<file path="src/rtl/mult_acc_40_signed.sv">
// mult_acc_40_signed: framed saturating accumulator of signed multiplier products,
// presenting each completed sum on a valid/ready output register with sticky status flags
module mult_acc_40_signed #(
  parameter int WIDTHP = 40,
  parameter int WIDTHS = 48,
  parameter int CNTW = 16,
  parameter bit SATURATE = 1'b1
) (
  input  logic Clock,
  input  logic Aclr,
  input  logic [WIDTHP-1:0] Product,
  input  logic ProdValid,
  input  logic First,
  input  logic Last,
  output logic [WIDTHS-1:0] Sum,
  output logic [CNTW-1:0] Count,
  output logic SumValid,
  input  logic SumReady,
  output logic Ovf,
  output logic Overrun,
  output logic SeqErr,
  input  logic ClrFlags
);
  localparam logic IDLE = 1'b0;
  localparam logic ACC = 1'b1;
  logic state;
  logic [WIDTHS-1:0] acc, p, base, n;
  logic [WIDTHS:0] wide;
  logic [CNTW-1:0] term_cnt, tn;
  logic ovf_raw, take, emit;
  always_comb begin
    p = {{(WIDTHS-WIDTHP){Product[WIDTHP-1]}}, Product};
    base = First ? '0 : acc;
    wide = {base[WIDTHS-1], base} + {p[WIDTHS-1], p};
    ovf_raw = wide[WIDTHS] ^ wide[WIDTHS-1];
    // clamp toward the sign of the true (WIDTHS+1)-bit result
    n = (SATURATE && ovf_raw) ? {wide[WIDTHS], {(WIDTHS-1){~wide[WIDTHS]}}} : wide[WIDTHS-1:0];
    tn = First ? CNTW'(1) : term_cnt + CNTW'(!(&term_cnt));
    take = ProdValid && (First || state == ACC);
    emit = take && Last;
  end
  always_ff @(posedge Clock) begin
    if (Aclr) begin
      state <= IDLE;
      acc <= '0;
      term_cnt <= '0;
      Sum <= '0;
      Count <= '0;
      SumValid <= 1'b0;
      Ovf <= 1'b0;
      Overrun <= 1'b0;
      SeqErr <= 1'b0;
    end else begin
      if (take) begin
        state <= Last ? IDLE : ACC;
        acc <= Last ? '0 : n;
        term_cnt <= tn;
      end
      if (emit) begin
        Sum <= n;
        Count <= tn;
        SumValid <= 1'b1;
      end else if (SumReady) SumValid <= 1'b0;
      Ovf <= (take && ovf_raw) || (Ovf && !ClrFlags);
      Overrun <= (emit && SumValid && !SumReady) || (Overrun && !ClrFlags);
      SeqErr <= (ProdValid && (First ? state == ACC : state == IDLE)) || (SeqErr && !ClrFlags);
    end
  end
endmodule

</file>
<file path="config.mk">
export PLATFORM = asap7
export DESIGN_NAME = mult_acc_40_signed
export DESIGN_NICKNAME = d
export VERILOG_FILES = /design/src/rtl/mult_acc_40_signed.sv
export SDC_FILE = /design/constraint.sdc
export NUM_CORES = 1
export LEC_CHECK = 0
export BUFFER_PORTS_ARGS = -buffer_cell BUFx3_ASAP7_75t_R
export CAP_MARGIN = 15
export CORE_ASPECT_RATIO = 1.2
export CORE_MARGIN = 3
export CORE_UTILIZATION = 41
export CORNER = TC
export DETAILED_ROUTE_END_ITERATION = 8
export GPL_TIMING_DRIVEN = 0
export PLACE_DENSITY = 0.6
export SLEW_MARGIN = 40
export SYNTH_ARGS = -nofsm -noshare
export SYNTH_HDL_FRONTEND = slang
export SYNTH_SLANG_ARGS = --single-unit
</file>
<file path="constraint.sdc">
# times in ps, capacitances in fF
create_clock -name Clock -period 2260 [get_ports Clock]
set_clock_uncertainty 10 [all_clocks]
set_input_delay 452 -clock Clock [delete_from_list [all_inputs] [get_ports Clock]]
set_output_delay 452 -clock Clock [all_outputs]
set_load 5 [all_outputs]
</file>
Word level (Yosys, flattened, before mapping). Index checks and enable logic that the tools add are counted.

Add/subtract/negate cells: 2. Muxes and demuxes: 8. Bitwise logic cells: 3. Reductions and logical operators: 18.

Operator list (number): 48-bit 2-to-1 mux (3); 48-bit by 40-bit adder with 49-bit output (1); 16-bit by 1-bit adder with 16-bit output (1); 16-bit 2-to-1 mux (1); 16-bit AND reduction (1); 1-bit logical AND (9); 1-bit logical OR (4); 1-bit 2-to-1 mux (4); 1-bit logical NOT (3); 1-bit NOT (2); 2-bit nonzero test (1); 1-bit bitwise XOR (1).

Flip-flop bits (word level): 133. Bits of input ports: 47. Output and inout port bits: 68. Logic and storage cells: 40.

Logic depth before layout (Yosys ltp). Gate-level depths: netlist (run 1).

Depth after elaboration: 6. Gate-level depth with buffers: 22. Depth with buffers taken out: 18.

Least setup slack after synthesis (run 1). Ideal clock, no wire load.

Kind: input port to flip-flop. From: in First. To: reg Sum[24]. Library setup time: 20.2 ps. Arrival: 1044.5 ps. Data required time: 2229.8 ps. Setup slack: 1185.3 ps. Cell stages on the path: 20. Buffers on the path: 8. Path through: BUFx12f BUFx3 BUFx3 BUFx3 BUFx3 BUFx3 BUFx2 BUFx2 NOR2x1 FAx1 AO221x1 OA211x2 OAI22x1 OA211x2 OR5x1 NAND2x1 XNOR2x2 MAJx2 NAND2x1 OA211x2.

Cells in the longest elaborated chain, start to end: 4. Elaborated cells between the ends (all ways): 8. Classes of those cells: add/sub (1); mux (2); bitwise (2); reduce/logical (3).

Ends and longest elaborated chain: from (decl) (line 13) `input logic First,`; 48-bit 2-to-1 mux (line 33) `base = First ? '0 : acc;`; 48-bit by 40-bit adder with 49-bit output (line 34) `wide = {base[WIDTHS-1], base} + {p[WIDTHS-1], p};`; 1-bit bitwise XOR or 1-bit NOT (tied branches) (line 35, 37); 48-bit 2-to-1 mux (line 37) `n = (SATURATE && ovf_raw) ? {wide[WIDTHS], {(WIDTHS-1){~wide[WIDTHS]}}} : wide[WIDTHS-1:0];`; to (signal assigned) (line 60) `Sum <= n;`; to (decl) (line 15) `output logic [WIDTHS-1:0] Sum,`.

Several ways; a longest one is shown, not always the timed one. A chain may end at the register's enable or synchronous reset.

Final worst setup path (run 1).
From: in First. To: reg acc[40].

Cells in the longest elaborated chain, start to end: 5. Elaborated cells between the ends (all ways): 8. Classes of those cells: add/sub (1); mux (3); bitwise (2); reduce/logical (2).

Ends and longest elaborated chain: 48-bit 2-to-1 mux (line 33); 48-bit by 40-bit adder with 49-bit output (line 34); 1-bit bitwise XOR or 1-bit NOT (tied branches) (line 35, 37); 48-bit 2-to-1 mux (line 37); 48-bit 2-to-1 mux (line 56) `acc <= Last ? '0 : n;`; to (signal assigned) (line 56); to (decl) (line 27) `logic [WIDTHS-1:0] acc, p, base, n;`.

Several ways; a longest one is shown, not always the timed one.

==> run_results.csv, run 1 <==
group,metric,value,unit
power,p_total,0.000248,W
layout,diodes,0,
power,p_per_area,1360,nW/um^2
sta,finalHoldViolations,0,
clocking,cts_tree,"built",
power,ir_worst_vdd,739,uV
power,p_leak,170,nW
sta,fmaxAchievable,890,MHz
layout,fin_nets,1493,
sta,max_slew_margin,70.6,%
clocking,clkTransAtPathRegs,13,ps
yosys,syn_nets,1375,
yosys,synth_warnings,1,
drt,initialDrtViolationCount,234,
yosys,ys_types,43,
sta,finalCriticalPeriod,1124,ps
floorplanning,fp.dieH,27.7,microns
placement,hpwlAfterDp,3670,microns
floorplanning,initial_utilization,41.7,%
sta,setup_viol,0,
critical_path,end_kind,"register",
placement,preCtsSetupSlack,1067,ps
floorplanning,fp.dieW,24.1,microns
sta,fin_ws,1136,ps
clocking,clk_latency,82,ps
floorplanning,core_area,385,sq um
critical_path,rr_startpoint,"acc[12]$_SDFFE_PP0P_",
sta,setup_tns,0,ps
floorplanning,die-area,666,sq um
floorplanning,fp-row-count,79,
global_route,grt.total_usage,8.16,%
global_route,grt_overflow,0,
min_path,hp-start,"acc[34]$_SDFFE_PP0P_",
clocking,cts_buffer_depth,2,
clocking,post_cts_resized,0,
drt,wl_per_cell,2.86,microns
drt,routed-via-count,12500,
drt,drc,0,
min_path,hp-class,"register to register",
global_route,grt_pass1_wl,6750,microns
clocking,cts_inserted_buffers,17,
global_route,grt_max_degree,17,
sta,tightest_slew,94.2,ps
sta,slew_viol_final,0,
clocking,cts-root-buf,"BUFx8",
status,status,"complete, no violations",
global_route,grt_pass1_vias,11400,
floorplanning,boundaryPins,115,
layout,area_growth_syn_to_layout,13.1,%
placement,numPortBuffers,99,
sta,fin_hold_ws,48.4,ps
sta,rsz0062_at_grt,"no",
yosys,synth_area,161,sq um
sta,fin_crit_sh,49.7,%
yosys,syn_inst,1326,
critical_path,startpoint,"First",
yosys,ys_seq_elements,133,
drt,via_per_inst,7.74,
critical_path,start_kind,"primary input",
yosys,ys.flop_type,"DFFHQNx1",
drt,drt_wl_total,4610,microns
critical_path,worstPathArrival,1169,ps
yosys,yosysSeqAreaShare,24.2,%
critical_path,critical_path_required,2305,ps
yosys,synth.avg_cell_area,0.121,sq um
clocking,postCtsSetupBuffers,0,
critical_path,path_class,"primary input to register",
clocking,cts_sinks,133,
layout,drive_gt1_share,44.3,%
clocking,hold_buffers,0,
critical_path,crit_fanout,10,
placement,place_congestion,0.592,
drt,firstDrtPassIters,4,
job,drv_cap,0,
yosys,synthArstFlopShare,0,%
drt,ant_nets,0,
clocking,cts_htree_levels,4,
synth_stat cells (3+ instances only):
cell	number	area [sq um]
AO211x2	3	0.700
AO32x1	6	0.700
OA211x2	73	8.51
OR3x1	37	3.24
AND3x1	30	2.62
OR4x1	17	1.74
AO21x1	78	6.82
XNOR2x2	76	12.2
DFFHQNx1	133	38.8
MAJx2	34	4.46
OR2x2	23	2.01
AOI221x1	5	1.02
AND4x1	11	1.12
NAND2x1	73	6.39
XNOR2x1	5	0.875
AND2x2	98	8.57
AO22x1	18	2.36
NOR2x1	84	7.35
OA33x2	3	0.437
AO31x2	3	0.700
NOR3x1	11	1.76
AO221x1	11	1.60
BUFx2	78	5.69
OA21x2	74	7.55
OAI22x1	52	7.58
INVx1	148	6.47
OA31x2	6	1.31
OA22x2	3	0.437
BUFx6f	5	0.729
XOR2x2	14	2.25
AOI211x1	19	3.32
OAI21x1	35	4.08
BUFx3	17	1.49
AOI21x1	31	3.62
per-stage QoR:
stage,cells,cell area (sq um),util (%)
2_1_floorplan,1326,161,-
3_3_place_gp,1583,174,45.2
3_5_place_dp,1583,174,45.2
4_1_cts,1615,181,47.2
5_1_grt,1615,181,47.2
6_report,1615,181,47.2
routing by layer:
layer | vias to the layer above | track usage (%) | wire length [microns]
M4 | 99 | 2.71 | 397
M2 | 6972 | 17.0 | 1740
M7 | - | 0 | 0
M1 | 4797 | - | -
M6 | 0 | 0 | 0
M5 | 0 | 2.43 | 166
M3 | 630 | 17.3 | 2310
kinds of logic after synthesis:
| group | Yosys count | synth area share [%] |
|---|---|---|
| DFF | 133 | 24.2 |
| adders and majority gates | 36 | 3.03 |
| AOI/OAI and AO/OA | 422 | 31.8 |
| xor gates and xnor gates | 95 | 9.54 |
| and+or+nand+nor | 390 | 22.3 |
| buffers and inverters | 250 | 9.15 |
critical path, cell delays in order:
cell and delay (ps):
BUFx12f 15, BUFx3 33, BUFx3 39, BUFx3 39, BUFx3 40, BUFx3 40
BUFx2 46, BUFx2 45, NOR2x1 23, FAx1 49, OA21x2 37, OA211x2 30
OAI22x1 24, OA211x2 44, OR5x1 54, AND3x1 25, AO221x1 37, XNOR2x1 24
MAJx2 32, OAI22x1 15
worst paths after layout:
kind              cells after the start  slack (ps)                    to
setup / recovery                     20        1136  acc[40]$_SDFFE_PP0P_
hold / removal                        1          48  acc[34]$_SDFFE_PP0P_
setup reg to reg                     18        1586  acc[31]$_SDFFE_PP0P_
hold reg to reg                       1          48  acc[34]$_SDFFE_PP0P_
where the power goes:
part           leakage, nW  switching (W)  internal [W]
combinational          129      0.0000392     0.0000296
clock                 11.4      0.0000376     0.0000631
sequential            29.5     0.00000259     0.0000754
total                  170      0.0000794      0.000168
layout by cell type (no fill, tap or decap), drive strengths merged:
cell type and n:
AND2 98, AND3 30, AND4 11, AO21 78, AO211 3, AO22 18, AO221 11, AO31 3
AO32 6, AOI21 31, AOI211 19, AOI22 1, AOI221 5, BUF 222, CKINVDC 1, DFFHQN 133
FA 2, INV 158, MAJ 34, NAND2 74, NAND3 2, NOR2 84, NOR3 12, OA21 74
OA211 73, OA22 3, OA222 1, OA31 6, OA33 3, OAI21 35, OAI22 52, OR2 23
OR3 37, OR4 17, OR5 2, XNOR2 81, XOR2 14
layout make-up:
class | instances | area [sq um]
Timing Repair Buffer | 99 | 8.66
Sequential cell | 133 | 38.8
Clock buffer | 22 | 6.44
Tap cell | 158 | 4.61
Fill cell | 2051 | 203
Inverter | 149 | 6.53
Multi-Input combinational cell | 943 | 107
Clock inverter | 10 | 1.24
Buffer | 101 | 8.16
flip-flops by register name (all words and copies together) (netlist names):
name and cells:
Sum 48, SumValid 1, Count 16, state 1, Overrun 1, acc 48
term_cnt 16, Ovf 1, SeqErr 1
No activity file was read; power rests on OpenSTA's default activity.
==> inputs of run 2 (changes only) <==
--- a/config.mk
+++ b/config.mk
@@ -13,7 +13,7 @@
 export CORNER = TC
 export DETAILED_ROUTE_END_ITERATION = 8
 export GPL_TIMING_DRIVEN = 0
-export PLACE_DENSITY = 0.6
+export PLACE_DENSITY = 0.62
 export SLEW_MARGIN = 40
 export SYNTH_ARGS = -nofsm -noshare
 export SYNTH_HDL_FRONTEND = slang
==> constraint.sdc (replaced) <==
# times in ps, capacitances in fF
create_clock -name Clock -period 950 [get_ports Clock]
set_clock_uncertainty 10 [all_clocks]
set_input_delay 190 -clock Clock [delete_from_list [all_inputs] [get_ports Clock]]
set_output_delay 190 -clock Clock [all_outputs]
set_load 5 [all_outputs]
==> run 2 against run 1 <==
Global-route usage decreased by 0.12 points; core utilization unchanged; critical path depth unchanged; die area unchanged; first-iteration DRC count increased by 15%; clock power increased by 140%; cell count unchanged; power increased by 140%; sequential power increased by 140%; critical path type unchanged; critical endpoint is now Sum[24]$_SDFFE_PP0P_.
==> run_results.csv, run 2 (synthesis results as in run 1) <==
group,metric,value,unit
floorplanning,initial_utilization,41.7,%
placement,hpwlAfterDp,3630,microns
floorplanning,die-area,666,sq um
drt,dr_wl_m3,2260,microns
sta,tightest_slew,91.5,ps
clocking,cts_inserted_buffers,17,
drt,wl_per_cell,2.81,microns
layout,final_common_cell,"INVx1",
critical_path,critical_path_required,1000,ps
critical_path,worstPathArrival,893,ps
clocking,postCtsSetupBuffers,0,
power,netSwitchingFraction,31.8,%
global_route,grt_pass1_vias,11300,
critical_path,rr_startpoint,"acc[12]$_SDFFE_PP0P_",
clocking,cts_buffer_depth,2,
sta,slew_viol_final,0,
clocking,cts_tree,"built",
clocking,clk_latency,82,ps
power,combPwrFrac,27.8,%
sta,fmaxAchievable,1190,MHz
layout,top_regs,"Sum x48, acc x48",
power,seqPwrFrac,31.6,%
clocking,cts-root-buf,"BUFx8",
sta,finalCriticalPeriod,843,ps
status,status,"complete, no violations",
power,clkPwrFrac,40.6,%
critical_path,start_kind,"primary input",
sta,setup_viol,0,
critical_path,crit_fanout,10,
power,p_per_area,3230,nW/um^2
clocking,hold_buffers,0,
layout,area_growth_syn_to_layout,13.1,%
critical_path,end_kind,"register",
floorplanning,fp-row-count,79,
floorplanning,boundaryPins,115,
min_path,hp-class,"register to register",
clocking,post_cts_resized,0,
floorplanning,fp.dieH,27.7,microns
min_path,hp-start,"acc[35]$_SDFFE_PP0P_",
global_route,grt_max_degree,17,
placement,numPortBuffers,99,
layout,final_cell_mix,"INVx1, DFFHQNx1, BUFx3",
floorplanning,core_area,385,sq um
floorplanning,fp.dieW,24.1,microns
drt,drt_wl_total,4530,microns
global_route,grt.total_usage,8.04,%
global_route,grt_overflow,0,
drt,wl_m2,1660,microns
sta,rsz0062_at_grt,"no",
placement,placed_cells,1583,
placement,place_area,174,sq um
drt,ant_nets,0,
layout,diodes,0,
sta,setup_tns,0,ps
drt,route.m4.wl,404,microns
critical_path,path_class,"primary input to register",
drt,initialDrtViolationCount,269,
drt,routed-via-count,12400,
drt,via_per_inst,7.70,
layout,design_area,181,sq um
drt,drc,0,
power,ir_worst_vdd,2070,uV
layout,stdcell_count,1615,
global_route,grt_pass1_wl,6650,microns
layout,fin_nets,1493,
layout,drive_gt1_share,44.3,%
placement,place_congestion,0.598,
clocking,cts_htree_levels,4,
sta,fin_crit_sh,88.8,%
sta,finalHoldViolations,0,
critical_path,startpoint,"First",
power,power.internal,0.000400,W
layout,num-fill-cells,2076,
drt,firstDrtPassIters,4,
clocking,cts_sinks,133,
power,p_leak,170,nW
sta,max_slew_margin,71.4,%
job,drv_cap,0,
clocking,clkTransAtPathRegs,13,ps
power,power_switching,0.000187,W
[run 2: cell counts in the layout (fill, tap and decap cells not counted)]
Identical to the previous run, type by type.
[run 2: stage by stage]
| stage | setup slack (ps) | util, % | hold slack [ps] | total power (W) |
|---|---|---|---|---|
| 5_1_grt | 85.2 | 47.2 | 49.5 | 0.000602 |
| 3_5_place_dp | 28.0 | 45.2 | 47.9 | 0.000353 |
| 6_report | 107 | 47.2 | 47.8 | 0.000587 |
| 3_3_place_gp | 25.7 | 45.2 | 47.4 | 0.000353 |
| 2_1_floorplan | 137 | - | 43.7 | 0.000320 |
| 4_1_cts | 112 | 47.2 | 47.8 | 0.000589 |
[run 2: critical path, stage by stage]
cell     delay, ps
BUFx12f         16
BUFx3           33
BUFx3           37
BUFx3           39
BUFx3           38
BUFx3           38
BUFx2           45
BUFx2           44
NOR2x1          23
FAx1            47
OA21x2          36
OA211x2         30
OAI22x1         23
OA211x2         42
OR5x1           53
NAND2x1         23
XNOR2x2         40
MAJx2           34
NAND2x1         12
OA211x2         28
[run 2: power groups by stage]
stage	Clock [W]	Sequential, W	Combinational (W)
final	0.000238	0.000186	0.000163
after global routing	0.000246	0.000186	0.000170
after CTS	0.000240	0.000186	0.000164
after detailed placement	0	0.000190	0.000163
after global placement	0	0.000190	0.000163
after floorplan	0	0.000189	0.000131
[run 2: final timing paths]
kind	slack, ps	to	depth (start not counted)
max	107	Sum[24]$_SDFFE_PP0P_	20
min reg2reg	48	acc[35]$_SDFFE_PP0P_	1
max reg2reg	272	acc[31]$_SDFFE_PP0P_	18
min	48	acc[35]$_SDFFE_PP0P_	1
[run 2: per-layer routing]
metal | part of all wire (%) | GRT usage, %
M2 | 37 | 16.3
M3 | 50 | 16.8
M4 | 8.9 | 2.87
M5 | 4.6 | 2.96
M6 | 0 | 0
M7 | 0 | 0
[run 2: cell type report]
| type | instances | area [sq um] | share of cell area [%] |
|---|---|---|---|
| Buffer | 101 | 8.16 | 4.50 |
| Clock buffer | 22 | 6.44 | 3.55 |
| Clock inverter | 10 | 1.24 | 0.683 |
| Inverter | 149 | 6.53 | 3.60 |
| Multi-Input combinational cell | 943 | 107 | 59.0 |
| Sequential cell | 133 | 38.8 | 21.4 |
| Tap cell | 158 | 4.61 | 2.54 |
| Timing Repair Buffer | 99 | 8.66 | 4.77 |
==> inputs of run 3 (changes only) <==
--- a/config.mk
+++ b/config.mk
@@ -8,11 +8,11 @@
 export BUFFER_PORTS_ARGS = -buffer_cell BUFx3_ASAP7_75t_R
 export CAP_MARGIN = 15
 export CORE_ASPECT_RATIO = 1.2
-export CORE_MARGIN = 3
 export CORE_UTILIZATION = 41
 export CORNER = TC
 export DETAILED_ROUTE_END_ITERATION = 8
 export GPL_TIMING_DRIVEN = 0
+export MAX_ROUTING_LAYER = M5
 export PLACE_DENSITY = 0.62
 export SLEW_MARGIN = 40
 export SYNTH_ARGS = -nofsm -noshare
==> run 3 against run 2 <==
Largest cell class unchanged; critical path depth unchanged; cell count stayed put; core utilization increased by 0.11 points; via count increased by 1.3%; critical endpoint is now acc[40]$_SDFFE_PP0P_; setup slack worse by 17 ps; power is 1.1% higher; final area increased by 0.23%; clock power is 3% higher; maximum frequency fell by 1.9%; sequential power about the same.
==> run_results.csv, run 3 (synthesis results as in run 1) <==
group,metric,value,unit
layout,fin_util,47.3,%
power,p_per_area,3260,nW/um^2
critical_path,path_class,"primary input to register",
layout,drive_gt1_share,44.3,%
layout,stdcell_count,1615,
drt,drt_wl_total,4340,microns
sta,fin_crit_sh,90.5,%
power,p_leak,170,nW
placement,place_congestion,0.653,
floorplanning,boundaryPins,115,
drt,initialDrtViolationCount,233,
placement,numPortBuffers,99,
sta,max_slew_margin,70.9,%
critical_path,crit_fanout,10,
job,drv_cap,0,
global_route,grt_pass1_vias,11600,
sta,setup_tns,0,ps
critical_path,critical_path_required,995,ps
clocking,cts_inserted_buffers,17,
global_route,grt_max_degree,17,
sta,finalHoldViolations,0,
global_route,grt.total_usage,14.3,%
sta,setup_viol,0,
floorplanning,initial_utilization,41.7,%
clocking,postCtsSetupBuffers,0,
floorplanning,fp.dieW,20.1,microns
critical_path,worstPathArrival,905,ps
placement,hpwlAfterDp,3390,microns
floorplanning,fp-row-count,79,
drt,firstDrtPassIters,4,
drt,routed-via-count,12600,
floorplanning,core_area,385,sq um
critical_path,r2r_slack,272,ps
critical_path,start_kind,"primary input",
global_route,grt_overflow,0,
clocking,cts_htree_levels,4,
layout,final_common_cell,"INVx1",
layout,design_area,182,sq um
drt,wl_per_cell,2.69,microns
drt,ant_nets,0,
layout,area_growth_syn_to_layout,13.3,%
global_route,grt_pass1_wl,6450,microns
clocking,cts_buffer_depth,2,
power,p_total,0.000594,W
layout,fin_nets,1493,
placement,place_area,174,sq um
clocking,cts-root-buf,"BUFx8",
sta,finalCriticalPeriod,860,ps
layout,final_cell_mix,"INVx1, DFFHQNx1, BUFx3",
sta,fmaxAchievable,1160,MHz
clocking,cts_sinks,133,
critical_path,end_kind,"register",
clocking,clkTransAtPathRegs,13,ps
floorplanning,die-area,475,sq um
sta,rsz0062_at_grt,"no",
floorplanning,fp.dieH,23.7,microns
drt,via_per_inst,7.80,
layout,diodes,0,
placement,placed_cells,1583,
clocking,post_cts_resized,0,
clocking,hold_buffers,0,
min_path,hp-class,"register to register",
sta,slew_viol_final,0,
layout,top_regs,"Sum x48, acc x48",
status,status,"complete, no violations",
clocking,clk_latency,83,ps
drt,drc,0,
power,ir_worst_vdd,1800,uV
sta,tightest_slew,93.1,ps
clocking,cts_tree,"built",
## run 3: changes by cell type in the layout (fill, tap and decap cells not counted)
cell and delta:
BUFx2 -1, INVx6 -2, INVx5 +1, CKINVDCx6p67 -1, CKINVDCx5p33 +2, INVx3 -1, BUFx10 +2
## run 3: cell type report
type | count | area [sq um]
fill | 2001 | 203
multi-input combinational | 943 | 107
sequential | 133 | 38.8
timing repair buffer | 99 | 8.66
buffer | 101 | 8.16
clock buffer | 23 | 6.78
inverter | 149 | 6.53
tap | 158 | 4.61
clock inverter | 9 | 1.33
## run 3: report_power, final
part / switching (W) / total, W / internal [W]
Sequential: 0.00000613 / 0.000186 / 0.000179
Combinational: 0.0000930 / 0.000163 / 0.0000703
Clock: 0.0000877 / 0.000245 / 0.000157
## run 3: metal layers
layer | GRT usage, % | part of all wire [%] | up-vias | routed length (microns)
M1 | - | - | 4798 | -
M2 | 23.3 | 38 | 7039 | 1640
M3 | 24.2 | 52 | 647 | 2260
M4 | 2.81 | 7.4 | 109 | 321
M5 | 2.66 | 2.9 | 0 | 127
M6 | - | 0 | 0 | 0
M7 | - | 0 | - | 0
## run 3: path summary, 6_finish.rpt
check / depth (start not counted) / from / to
setup / recovery: 20 / First / acc[40]$_SDFFE_PP0P_
hold / removal: 1 / acc[29]$_SDFFE_PP0P_ / acc[29]$_SDFFE_PP0P_
setup reg to reg: 18 / acc[7]$_SDFFE_PP0P_ / acc[31]$_SDFFE_PP0P_
hold reg to reg: 1 / acc[29]$_SDFFE_PP0P_ / acc[29]$_SDFFE_PP0P_
## run 3: critical path, stage by stage
cell     delay (ps)
BUFx12f          16
BUFx3            32
BUFx3            38
BUFx3            39
BUFx3            40
BUFx3            39
BUFx2            47
BUFx2            44
NOR2x1           23
FAx1             47
OA21x2           36
OA211x2          31
OAI22x1          24
OA211x2          44
OR5x1            54
AND3x1           25
AO221x1          37
XNOR2x1          25
MAJx2            33
OAI22x1          15
## run 3: stage by stage
stage                     setup WS (ps)  hold slack (ps)
after floorplan                     137             43.7
after global placement             26.8             47.2
after detailed placement           26.2             47.6
after CTS                           105             47.6
after global routing               78.3             49.6
final                              90.1             47.7
